**config.mk**
```make
export PLATFORM = ihp-sg13g2
export DESIGN_NAME = i2c_slv_bank
export DESIGN_NICKNAME = d
export VERILOG_FILES = /design/src/rtl/i2c_slv_pkg.sv /design/src/rtl/i2c_bus_sync.sv /design/src/rtl/i2c_slv_bank.sv
export SDC_FILE = /design/constraint.sdc
export NUM_CORES = 1
export LEC_CHECK = 0
export ABC_AREA = 1
export BUFFER_PORTS_ARGS = -buffer_cell sg13g2_buf_2
export CORE_MARGIN = 24
export CORE_UTILIZATION = 25
export CTS_CLUSTER_DIAMETER = 200
export DETAILED_ROUTE_END_ITERATION = 6
export SLEW_MARGIN = 15
export SYNTH_ARGS = -nofsm -noshare
export SYNTH_HDL_FRONTEND = slang
export SYNTH_SLANG_ARGS = --single-unit
```
**constraint.sdc**
```tcl
create_clock -name clk -period 2.33 [get_ports clk]
set_input_delay 0.466 -clock clk [delete_from_list [all_inputs] [get_ports clk]]
set_output_delay 0.466 -clock clk [all_outputs]
set_load 0.1 [all_outputs]
```
**src/rtl/i2c_slv_pkg.sv**
```systemverilog
// Shared types for the I2C target bank: FSM state encoding, bus event
// classification and a few protocol constants used by the bit counter.
package i2c_slv_pkg;

    // Transaction FSM states of the target bank.
    typedef enum logic [3:0] {
        ST_IDLE     = 4'd0,
        ST_ADDR     = 4'd1,
        ST_ADDR_ACK = 4'd2,
        ST_PTR      = 4'd3,
        ST_PTR_ACK  = 4'd4,
        ST_WR_DATA  = 4'd5,
        ST_WR_ACK   = 4'd6,
        ST_RD_DATA  = 4'd7,
        ST_RD_ACK   = 4'd8,
        ST_IGNORE   = 4'd9
    } slv_state_t;

    // Bus conditions seen while SCL is held high.
    typedef enum logic [1:0] {
        EV_NONE  = 2'd0,
        EV_START = 2'd1,
        EV_STOP  = 2'd2
    } bus_ev_t;

    localparam int BIT_CNT_W = 4;

    // Bit counter values inside a 9-clock byte frame:
    // LAST_DATA_BIT is the count before the 8th SCL rise,
    // ACK_WAIT is held between the 8th rise and the ACK-slot SCL rise,
    // ACK_HELD is held between the ACK-slot rise and the SCL fall ending it.
    localparam logic [BIT_CNT_W-1:0] LAST_DATA_BIT = 4'd7;
    localparam logic [BIT_CNT_W-1:0] ACK_WAIT      = 4'd8;
    localparam logic [BIT_CNT_W-1:0] ACK_HELD      = 4'd9;

    // Saturating 8-bit increment.
    function automatic logic [7:0] sat_inc8(input logic [7:0] v);
        return (v == 8'hFF) ? v : v + 8'd1;
    endfunction

endpackage

```
**src/rtl/i2c_bus_sync.sv**
```systemverilog
// Synchronises raw SCL/SDA and classifies SCL edges plus START/STOP
// conditions on the synchronised values. Both lines pass the same number
// of flops, so their relative timing is preserved.
module i2c_bus_sync
    import i2c_slv_pkg::*;
#(
    parameter int SYNC_STAGES = 2
) (
    input  logic    clk,
    input  logic    rst,
    input  logic    scl_i,
    input  logic    sda_i,
    output logic    sda_o,
    output logic    scl_rise_o,
    output logic    scl_fall_o,
    output bus_ev_t bus_ev_o
);

    logic [SYNC_STAGES-1:0] scl_sync_q;
    logic [SYNC_STAGES-1:0] sda_sync_q;
    logic                   scl_prev_q;
    logic                   sda_prev_q;
    logic                   scl_s;
    logic                   sda_s;

    assign scl_s = scl_sync_q[SYNC_STAGES-1];
    assign sda_s = sda_sync_q[SYNC_STAGES-1];

    // Synchroniser chains and one-cycle history; idle bus level is high.
    always_ff @(posedge clk) begin
        if (rst) begin
            scl_sync_q <= '1;
            sda_sync_q <= '1;
            scl_prev_q <= 1'b1;
            sda_prev_q <= 1'b1;
        end else begin
            scl_sync_q[0] <= scl_i;
            sda_sync_q[0] <= sda_i;
            for (int i = 1; i < SYNC_STAGES; i++) begin
                scl_sync_q[i] <= scl_sync_q[i-1];
                sda_sync_q[i] <= sda_sync_q[i-1];
            end
            scl_prev_q <= scl_s;
            sda_prev_q <= sda_s;
        end
    end

    assign sda_o      = sda_s;
    assign scl_rise_o = scl_s & ~scl_prev_q;
    assign scl_fall_o = ~scl_s & scl_prev_q;

    // START/STOP need SCL high in both the previous and current sample.
    always_comb begin
        bus_ev_o = EV_NONE;
        if (scl_s && scl_prev_q) begin
            if (sda_prev_q && !sda_s) begin
                bus_ev_o = EV_START;
            end else if (!sda_prev_q && sda_s) begin
                bus_ev_o = EV_STOP;
            end
        end
    end

endmodule

```
**src/rtl/i2c_slv_bank.sv**
```systemverilog
// Bank of NUM_CH I2C targets at consecutive 7-bit addresses sharing one
// register pointer. Writes are reported on a pulse interface, reads fetch
// bytes from the host through a request/response interface.
//
// Host-side interfaces are single-cycle pulses with no back-pressure:
// slv_rd_req is high for exactly one cycle with slv_rd_ch/slv_rd_ptr valid in
// that same cycle, and the host must present slv_rd_data in the cycle that
// follows; rpt_wr_vld is high for exactly one cycle with rpt_wr_ch/ptr/data
// valid in that cycle and must be consumed then.
module i2c_slv_bank
    import i2c_slv_pkg::*;
#(
    parameter int         NUM_CH      = 2,
    parameter logic [6:0] BASE_ADDR   = 7'h50,
    parameter int         PTR_W       = 4,
    parameter int         SYNC_STAGES = 2,
    localparam int        CH_W        = (NUM_CH > 1) ? $clog2(NUM_CH) : 1
) (
    input  logic             clk,
    input  logic             rst,
    input  logic             i2c_scl_i,
    input  logic             i2c_sda_i,
    output logic             i2c_sda_oe,
    output logic             slv_rd_req,
    output logic [CH_W-1:0]  slv_rd_ch,
    output logic [PTR_W-1:0] slv_rd_ptr,
    input  logic [7:0]       slv_rd_data,
    output logic             rpt_wr_vld,
    output logic [CH_W-1:0]  rpt_wr_ch,
    output logic [PTR_W-1:0] rpt_wr_ptr,
    output logic [7:0]       rpt_wr_data,
    output logic             rpt_busy,
    output logic [7:0]       rpt_nack_cnt,
    output slv_state_t       dbg_state_o
);

    // Synchronised bus view
    logic    sda_s;
    logic    scl_rise;
    logic    scl_fall;
    bus_ev_t bus_ev;

    i2c_bus_sync #(
        .SYNC_STAGES (SYNC_STAGES)
    ) u_sync (
        .clk        (clk),
        .rst        (rst),
        .scl_i      (i2c_scl_i),
        .sda_i      (i2c_sda_i),
        .sda_o      (sda_s),
        .scl_rise_o (scl_rise),
        .scl_fall_o (scl_fall),
        .bus_ev_o   (bus_ev)
    );

    // State registers and next-state values
    slv_state_t             state_q,    state_d;
    logic [BIT_CNT_W-1:0]   bit_cnt_q,  bit_cnt_d;
    logic [7:0]             shreg_q,    shreg_d;
    logic [CH_W-1:0]        ch_q,       ch_d;
    logic [PTR_W-1:0]       ptr_q,      ptr_d;
    logic                   rw_q,       rw_d;
    logic                   oe_q,       oe_d;
    logic                   rd_req_q,   rd_req_d;
    logic [CH_W-1:0]        rd_ch_q,    rd_ch_d;
    logic [PTR_W-1:0]       rd_ptr_q,   rd_ptr_d;
    logic                   rd_lat_q,   rd_lat_d;
    logic                   wr_vld_q,   wr_vld_d;
    logic [CH_W-1:0]        wr_ch_q,    wr_ch_d;
    logic [PTR_W-1:0]       wr_ptr_q,   wr_ptr_d;
    logic [7:0]             wr_data_q,  wr_data_d;
    logic                   busy_q,     busy_d;
    logic [7:0]             nack_cnt_q, nack_cnt_d;

    // Byte as it stands after shifting in the bit sampled on this SCL rise.
    logic [7:0] byte_in;
    logic [7:0] addr_off;
    logic       addr_hit;
    logic       is_ack_st;

    assign byte_in   = {shreg_q[6:0], sda_s};
    assign addr_off  = {1'b0, byte_in[7:1]} - {1'b0, BASE_ADDR};
    assign addr_hit  = (byte_in[7:1] >= BASE_ADDR) && (addr_off < 8'(NUM_CH));
    assign is_ack_st = (state_q == ST_ADDR_ACK) || (state_q == ST_PTR_ACK) ||
                       (state_q == ST_WR_ACK);

    // Next-state logic: bus events first, then per-state bit handling.
    always_comb begin
        state_d    = state_q;
        bit_cnt_d  = bit_cnt_q;
        shreg_d    = shreg_q;
        ch_d       = ch_q;
        ptr_d      = ptr_q;
        rw_d       = rw_q;
        oe_d       = oe_q;
        rd_req_d   = 1'b0;
        rd_ch_d    = rd_ch_q;
        rd_ptr_d   = rd_ptr_q;
        rd_lat_d   = rd_req_q;
        wr_vld_d   = 1'b0;
        wr_ch_d    = wr_ch_q;
        wr_ptr_d   = wr_ptr_q;
        wr_data_d  = wr_data_q;
        busy_d     = busy_q;
        nack_cnt_d = nack_cnt_q;

        // Host byte arrives the cycle after the request; the pointer moves
        // on once the byte is captured. SCL cannot edge in this window.
        if (rd_lat_q) begin
            shreg_d = slv_rd_data;
            ptr_d   = ptr_q + PTR_W'(1);
        end

        if (bus_ev == EV_START) begin
            state_d   = ST_ADDR;
            bit_cnt_d = '0;
            oe_d      = 1'b0;
            busy_d    = 1'b0;
        end else if (bus_ev == EV_STOP) begin
            state_d   = ST_IDLE;
            bit_cnt_d = '0;
            oe_d      = 1'b0;
            busy_d    = 1'b0;
            ptr_d     = '0;
        end else if (is_ack_st) begin
            // Drive ACK from the fall after the 8th bit to the fall after the 9th.
            if (scl_fall && bit_cnt_q == ACK_WAIT) begin
                oe_d = 1'b1;
            end else if (scl_rise) begin
                bit_cnt_d = ACK_HELD;
                if (state_q == ST_ADDR_ACK && rw_q) begin
                    rd_req_d = 1'b1;
                    rd_ch_d  = ch_q;
                    rd_ptr_d = ptr_q;
                end
            end else if (scl_fall && bit_cnt_q == ACK_HELD) begin
                bit_cnt_d = '0;
                if (state_q == ST_ADDR_ACK && rw_q) begin
                    oe_d    = ~shreg_q[7];
                    state_d = ST_RD_DATA;
                end else begin
                    oe_d    = 1'b0;
                    state_d = (state_q == ST_ADDR_ACK) ? ST_PTR : ST_WR_DATA;
                end
            end
        end else begin
            case (state_q)
                ST_ADDR: begin
                    if (scl_rise) begin
                        shreg_d   = byte_in;
                        bit_cnt_d = bit_cnt_q + 4'd1;
                        if (bit_cnt_q == LAST_DATA_BIT) begin
                            if (addr_hit) begin
                                ch_d    = addr_off[CH_W-1:0];
                                rw_d    = byte_in[0];
                                busy_d  = 1'b1;
                                state_d = ST_ADDR_ACK;
                            end else begin
                                state_d = ST_IGNORE;
                            end
                        end
                    end
                end
                ST_PTR: begin
                    if (scl_rise) begin
                        shreg_d   = byte_in;
                        bit_cnt_d = bit_cnt_q + 4'd1;
                        if (bit_cnt_q == LAST_DATA_BIT) begin
                            ptr_d   = byte_in[PTR_W-1:0];
                            state_d = ST_PTR_ACK;
                        end
                    end
                end
                ST_WR_DATA: begin
                    if (scl_rise) begin
                        shreg_d   = byte_in;
                        bit_cnt_d = bit_cnt_q + 4'd1;
                        if (bit_cnt_q == LAST_DATA_BIT) begin
                            wr_vld_d  = 1'b1;
                            wr_ch_d   = ch_q;
                            wr_ptr_d  = ptr_q;
                            wr_data_d = byte_in;
                            ptr_d     = ptr_q + PTR_W'(1);
                            state_d   = ST_WR_ACK;
                        end
                    end
                end
                ST_RD_DATA: begin
                    // Master samples on rise; next bit goes out on the fall.
                    if (scl_rise) begin
                        bit_cnt_d = bit_cnt_q + 4'd1;
                        if (bit_cnt_q == LAST_DATA_BIT) begin
                            state_d = ST_RD_ACK;
                        end
                    end else if (scl_fall) begin
                        shreg_d = {shreg_q[6:0], 1'b0};
                        oe_d    = ~shreg_q[6];
                    end
                end
                ST_RD_ACK: begin
                    if (scl_fall && bit_cnt_q == ACK_WAIT) begin
                        oe_d = 1'b0;
                    end else if (scl_rise) begin
                        if (sda_s) begin
                            nack_cnt_d = sat_inc8(nack_cnt_q);
                            bit_cnt_d  = '0;
                            state_d    = ST_IGNORE;
                        end else begin
                            rd_req_d  = 1'b1;
                            rd_ch_d   = ch_q;
                            rd_ptr_d  = ptr_q;
                            bit_cnt_d = ACK_HELD;
                        end
                    end else if (scl_fall && bit_cnt_q == ACK_HELD) begin
                        oe_d      = ~shreg_q[7];
                        bit_cnt_d = '0;
                        state_d   = ST_RD_DATA;
                    end
                end
                ST_IDLE, ST_IGNORE: begin
                    oe_d = 1'b0;
                end
                default: begin
                    oe_d    = 1'b0;
                    state_d = ST_IDLE;
                end
            endcase
        end
    end

    // State register with synchronous reset.
    always_ff @(posedge clk) begin
        if (rst) begin
            state_q    <= ST_IDLE;
            bit_cnt_q  <= '0;
            shreg_q    <= '0;
            ch_q       <= '0;
            ptr_q      <= '0;
            rw_q       <= 1'b0;
            oe_q       <= 1'b0;
            rd_req_q   <= 1'b0;
            rd_ch_q    <= '0;
            rd_ptr_q   <= '0;
            rd_lat_q   <= 1'b0;
            wr_vld_q   <= 1'b0;
            wr_ch_q    <= '0;
            wr_ptr_q   <= '0;
            wr_data_q  <= '0;
            busy_q     <= 1'b0;
            nack_cnt_q <= '0;
        end else begin
            state_q    <= state_d;
            bit_cnt_q  <= bit_cnt_d;
            shreg_q    <= shreg_d;
            ch_q       <= ch_d;
            ptr_q      <= ptr_d;
            rw_q       <= rw_d;
            oe_q       <= oe_d;
            rd_req_q   <= rd_req_d;
            rd_ch_q    <= rd_ch_d;
            rd_ptr_q   <= rd_ptr_d;
            rd_lat_q   <= rd_lat_d;
            wr_vld_q   <= wr_vld_d;
            wr_ch_q    <= wr_ch_d;
            wr_ptr_q   <= wr_ptr_d;
            wr_data_q  <= wr_data_d;
            busy_q     <= busy_d;
            nack_cnt_q <= nack_cnt_d;
        end
    end

    assign i2c_sda_oe   = oe_q;
    assign slv_rd_req   = rd_req_q;
    assign slv_rd_ch    = rd_ch_q;
    assign slv_rd_ptr   = rd_ptr_q;
    assign rpt_wr_vld   = wr_vld_q;
    assign rpt_wr_ch    = wr_ch_q;
    assign rpt_wr_ptr   = wr_ptr_q;
    assign rpt_wr_data  = wr_data_q;
    assign rpt_busy     = busy_q;
    assign rpt_nack_cnt = nack_cnt_q;
    assign dbg_state_o  = state_q;

endmodule

```
### Yosys cells after proc, flatten, opt, wreduce, memory -nomap -nowiden

Cells that the tools add are included.

| cells by class | value |
|---|---|
| reductions and logical operators | 28 |
| $lt $le $gt $ge | 2 |
| muxes and demuxes | 87 |
| bitwise gates (word level) | 13 |
| eq/ne operators | 57 |
| $add $sub $neg | 4 |

Operators by type and width:

| cell | number |
|---|---|
| $mux 4 | 41 |
| $mux 8 | 7 |
| $ne 5x5->1 const B | 9 |
| $ne 3x3->1 const B | 13 |
| $reduce_and 15->1 | 2 |
| $mux 1 | 29 |
| $pmux 4 s6 | 1 |
| $eq 4x3->1 const B | 5 |
| $eq 4x4->1 const B | 4 |
| $pmux 4 s2 | 2 |
| $pmux 8 s2 | 1 |
| $reduce_and 8->1 | 2 |
| $ne 2x2->1 const B | 7 |
| $reduce_and 7->1 | 2 |
| $ne 4x4->1 const B | 3 |
| $not 1->1 | 11 |
| $add 4x1->4 const B | 2 |
| $add 8x1->8 const B | 1 |
| $eq 4x2->1 const B | 2 |
| $eq 8x8->1 const B | 1 |
| $lt 8x2->1 const B | 1 |
| $sub 7x7->8 const B | 1 |
| $ge 7x7->1 const B | 1 |
| $logic_and 1x1->1 | 7 |
| 25 further kinds | 36 |

| word-level totals | value |
|---|---|
| logic and storage cells | 213 |
| register bits | 59 |
| output and inout port bits | 34 |

### Logic depth before layout (Yosys ltp)

| depth | value |
|---|---|
| word-level depth | 10 |
| gate-level depth with buffers | 12 |
| depth with buffers taken out | 12 |

### Modules after synthesis

A second synthesis with hierarchy kept.

| second synthesis, totals | value |
|---|---|
| cell total of the unflattened synthesis | 405 |
| area, all modules | 5853.1 sq um |

By module, submodules not included:

| module | area an instance (sq um) | times used | seq. area each (sq um) | cells each |
|---|---|---|---|---|
| i2c_slv_bank | 5403.1 | 1 | 2596.4 | 381 |
| i2c_bus_sync | 450.0 | 1 | 293.9 | 24 |

### Least setup slack after synthesis

Ideal clock, no wire load.

| path | value |
|---|---|
| kind | reg-to-reg |
| start point | register nack_cnt_q[0], in the netlist rpt_nack_cnt[0] |
| end point | register nack_cnt_q[4], in the netlist rpt_nack_cnt[4] |
| arrival | 1289 ps |
| path slack | 916 ps |
| required time | 2205 ps |
| stages on the path, launching flop included | 11 |
| library setup time | 125 ps |
| path through | dfrbpq_1 -> nand3_1 -> nor2b_2 -> nand2_2 -> nor2b_1 -> nand2_1 -> nor2_1 -> nor2_2 -> nand2b_1 -> nand2_1 -> nor2_1 |

| on the way | value |
|---|---|
| cells in the longest elaborated chain, start to end | 3 |
| elaborated cells on any way between the ends | 4 |
| those cells by class | add/sub: 1; eq/ne: 1; bitwise: 1; reduce/logical: 1 |

RTL lines:

| element | line | text |
|---|---|---|
| start: declaration | i2c_slv_bank.sv:73 | `logic [7:0] nack_cnt_q, nack_cnt_d;` |
| start signal: assignment | i2c_slv_bank.sv:268 | `nack_cnt_q <= nack_cnt_d;` |
| parallel branches: the longest is 3 deep, another holds $add 8x1->8 | - |  |

Parallel ways; which one is timed is not known.
A chain may end at the register's enable or synchronous reset.

### Worst setup path in the final report

| path | value |
|---|---|
| start point | register u_sync.scl_sync_q[1] |
| end point | register wr_data_q[6], in the netlist rpt_wr_data[6] |

| on the way | value |
|---|---|
| cells in the longest elaborated chain, start to end | 5 |
| elaborated cells on any way between the ends | 8 |
| those cells by class | eq/ne: 2; mux: 1; bitwise: 3; reduce/logical: 2 |

RTL lines:

| element | line | text |
|---|---|---|
| start: declaration | i2c_bus_sync.sv:19 | `logic [SYNC_STAGES-1:0] scl_sync_q;` |
| start signal: indexed assignment | i2c_bus_sync.sv:40 | `scl_sync_q[i] <= scl_sync_q[i-1];` |
| $logic_and 1x1->1 | i2c_bus_sync.sv:55 | `if (scl_s && scl_prev_q) begin` |
| $mux 2 | i2c_bus_sync.sv:55 |  |
| $eq 2x2->1 / $eq 2x1->1 (equally long branches) | i2c_slv_bank.sv:119, i2c_slv_bank.sv:114 |  |
| $not 1->1 (no line) | - |  |
| $reduce_and 6->1 (no line) (*) | - |  |
| end signal: assignment | i2c_slv_bank.sv:266 | `wr_data_q <= wr_data_d;` |
| end: declaration | i2c_slv_bank.sv:71 | `logic [7:0] wr_data_q, wr_data_d;` |

Every way passes the cells marked *; elsewhere a longest branch is shown, timed or not.

==> results.ini <==
[die]
tap_cells=0
die_h_um=200
fp.dieArea_mm2=0.0398
start_util_pct=25.7
rows=39
die_w_um=200
coreArea_mm2=0.0223
top_level_ports=46

[worst_setup_path]
crit_path_top_delay_cell=dfrbpq_1
regToRegStartpoint=u_sync.scl_sync_q[1]
setup.worst_path.start_class=flop
reg2regPathDepth=10
critPathTopFamily=buffers and inverters
crit_buf_inv=5
worstPathMaxFanout=8
worstSetupPathType=flop to flop
cp-end-kind=flop
critical_path_required_ns=2.49
worstSetupStartpoint=u_sync.scl_sync_q[1]
reg2reg_setup_slack_ns=0.89
worst-endpoint-arrival_ns=1.60
cpPeakStageDelay_ns=0.22
r2r_end=rpt_wr_data[6]
path_cells=nand2_2 -> inv_2 -> nand3_1 -> inv_2 -> nand2_2 -> inv_4 -> buf_1 -> buf_1 -> o21ai_1 -> a21oi_1

[placed_design]
gp_congestion=0.507
hpwl_mm=9.15
port_buffers=45
place_area_mm2=0.00657

[routing]
metal4_length_um=298
vias=2738
drt-initial-drc-count=141
routed_wl_mm=11.5
dr_wl_metal3_mm=4.77
wl_per_cell_um=21.5
metal2_length_mm=6.39
via_per_inst=5.15
ant_nets=0
drtPass1Iterations=4
drc=0

[cts]
cts_buffers=17
clkSinkCount=59
h-tree-depth=4
clock_path_buffers=2
postCtsHoldBufs=0
clk_latency_ns=0.29
cts_root_buf=buf_8
postCtsSetupRepairBufs=0
cts_tree=built
cts.clk_slew.worst_paths_ns=0.03
cts_resized=0

[finish]
n_antenna_cell=0
layout.nets=541
syn2layout_area_growth_pct=28.0
nFillCells=1512
drive_above_1_share_pct=17.1
finalInstanceArea_mm2=0.00735

[run]
drv_cap=0

[synthesis]
yosysSeqAreaShare_pct=50.4
syn_area_per_cell_um2=14.2
synth-seq-cells=59
syn_area_mm2=0.00574
synth_cell_types=30
syn_inst=403
ys_warn_count=1

[global_route]
antenna_found_initial=0
first_global_vias=2792
grt_start_max_net_pins=17
globalRouteOverflowTotal=0
grt_first_pass_wirelength_mm=17.9
grtUsageTotal_pct=4.03

[sta]
finalCritPeriodShare_pct=61.6
fin_skew_ns=0.00622
min_period_ns=1.44
rsz0062_at_grt=no
slew_headroom_pct=88.0
drv_fanout=1
tightest_slew_ns=0.301
max_freq_mhz=696
setup_violations=0
setup_tns_ns=0
hold_viol_final=0
timing.final.max_slew_violations=0

[worst_hold_path]
worstHoldPathCells=1
hold_start=u_sync.sda_sync_q[0]
holdPathEnd=u_sync.sda_sync_q[1]
min_path_type=flop to flop

[run_status]
violations=max-fanout violations
status=finished, violations left

[pwr]
p_leak_nw=962
peakVddDrop_uv=4880
p_per_area_mw_per_mm2=448

[routing by layer]
layer / up-vias / track usage (%) / part of all wire [%]
Metal4: 0 / 0 / 2.6
Metal2: 1143 / 10.2 / 56
Metal1: 1539 / - / -
Metal3: 56 / 6.28 / 42
Metal5: - / 0 / 0
[report_power, final]
part	total, mW	internal (mW)	switching, mW
combinational	0.430	0.132	0.298
clock	1.41	1.03	0.380
sequential	1.45	1.42	0.0309
[cell usage after synthesis]
library cell	number	area, um2
a21oi_1	40	363
a221oi_1	1	14.5
a22oi_1	2	21.7
and2_1	1	9.07
and2_2	1	10.9
buf_1	7	50.8
buf_2	1	9.07
buf_4	1	14.5
buf_8	1	23.6
dfrbpq_1	59	2890
inv_1	38	207
inv_2	5	36.3
inv_4	2	21.8
nand2_1	70	508
nand2_2	7	76.2
nand2b_1	9	81.6
nand2b_2	1	14.5
nand3_1	16	145
nand3b_1	3	38.1
nand4_1	1	10.9
nor2_1	57	414
nor2_2	10	109
nor2b_1	11	99.8
nor2b_2	2	25.4
nor3_1	11	99.8
nor3_2	1	16.3
o21ai_1	39	354
or2_1	1	9.07
tiehi	1	7.26
xnor2_1	4	58.1
[per-stage QoR]
stage               std cells  hold WS [ns]  power, mW  setup slack, ns  utilization, %
floorplan                 461         0.253       1.80            0.916               -
finish                    532         0.273       3.29            0.894            33.0
detailed placement        510         0.259       1.89            0.848            29.5
global route              532         0.292       3.42            0.749            33.0
global placement          510         0.256       1.88            0.920            29.5
CTS                       532         0.263       3.32            0.886            33.0
[layout make-up]
type,instances,area (um2),area share [%]
sequential,59,2890,39.3
multi-input combinational,288,2480,33.7
clock buffer,17,749,10.2
timing repair buffer,59,510,6.94
tie,59,428,5.83
inverter,45,265,3.60
clock inverter,5,27.2,0.370
[layout by cell type, fill, tap and decap left out, drive strengths merged, types with 2 or more instances in the layout]
| master | count |
|---|---|
| nand2 | 77 |
| buf | 76 |
| nor2 | 67 |
| dfrbpq | 59 |
| tiehi | 59 |
| inv | 50 |
| a21oi | 40 |
| o21ai | 39 |
| nand3 | 16 |
| nor2b | 13 |
| nor3 | 12 |
| nand2b | 10 |
| xnor2 | 4 |
| nand3b | 3 |
| a22oi | 2 |
| and2 | 2 |
[flip-flops by register name, indices dropped and copies added, names as in the netlist, 2 cells and up]
signal and flops:
rpt_nack_cnt 8, rpt_wr_data 8, shreg_q 8, bit_cnt_q 4, dbg_state_o 4, ptr_q 4
rpt_wr_ptr 4, slv_rd_ptr 4, u_sync.scl_sync_q 2, u_sync.sda_sync_q 2
[worst max-delay path by stage]
stage,endpoint,cells past startpoint
floorplan,rpt_nack_cnt[4],10
global placement,shreg_q[4],7
detailed placement,shreg_q[2],7
CTS,rpt_wr_data[6],10
global route,rpt_wr_data[6],9
finish,rpt_wr_data[6],10
[logic make-up (layout without fill, tap and decap cells)]
| group | Yosys count | after routing | synth area share, % |
|---|---|---|---|
| AND/OR/NAND/NOR | 202 | 202 | 29.1 |
| AO/OA/AOI/OAI | 82 | 82 | 13.1 |
| flip-flops | 59 | 59 | 50.4 |
| buffers and inverters | 55 | 126 | 6.32 |
| XOR/XNOR | 4 | 4 | 1.01 |
| other | 1 | 59 | 0.126 |
(Power assumes the default switching activity.)
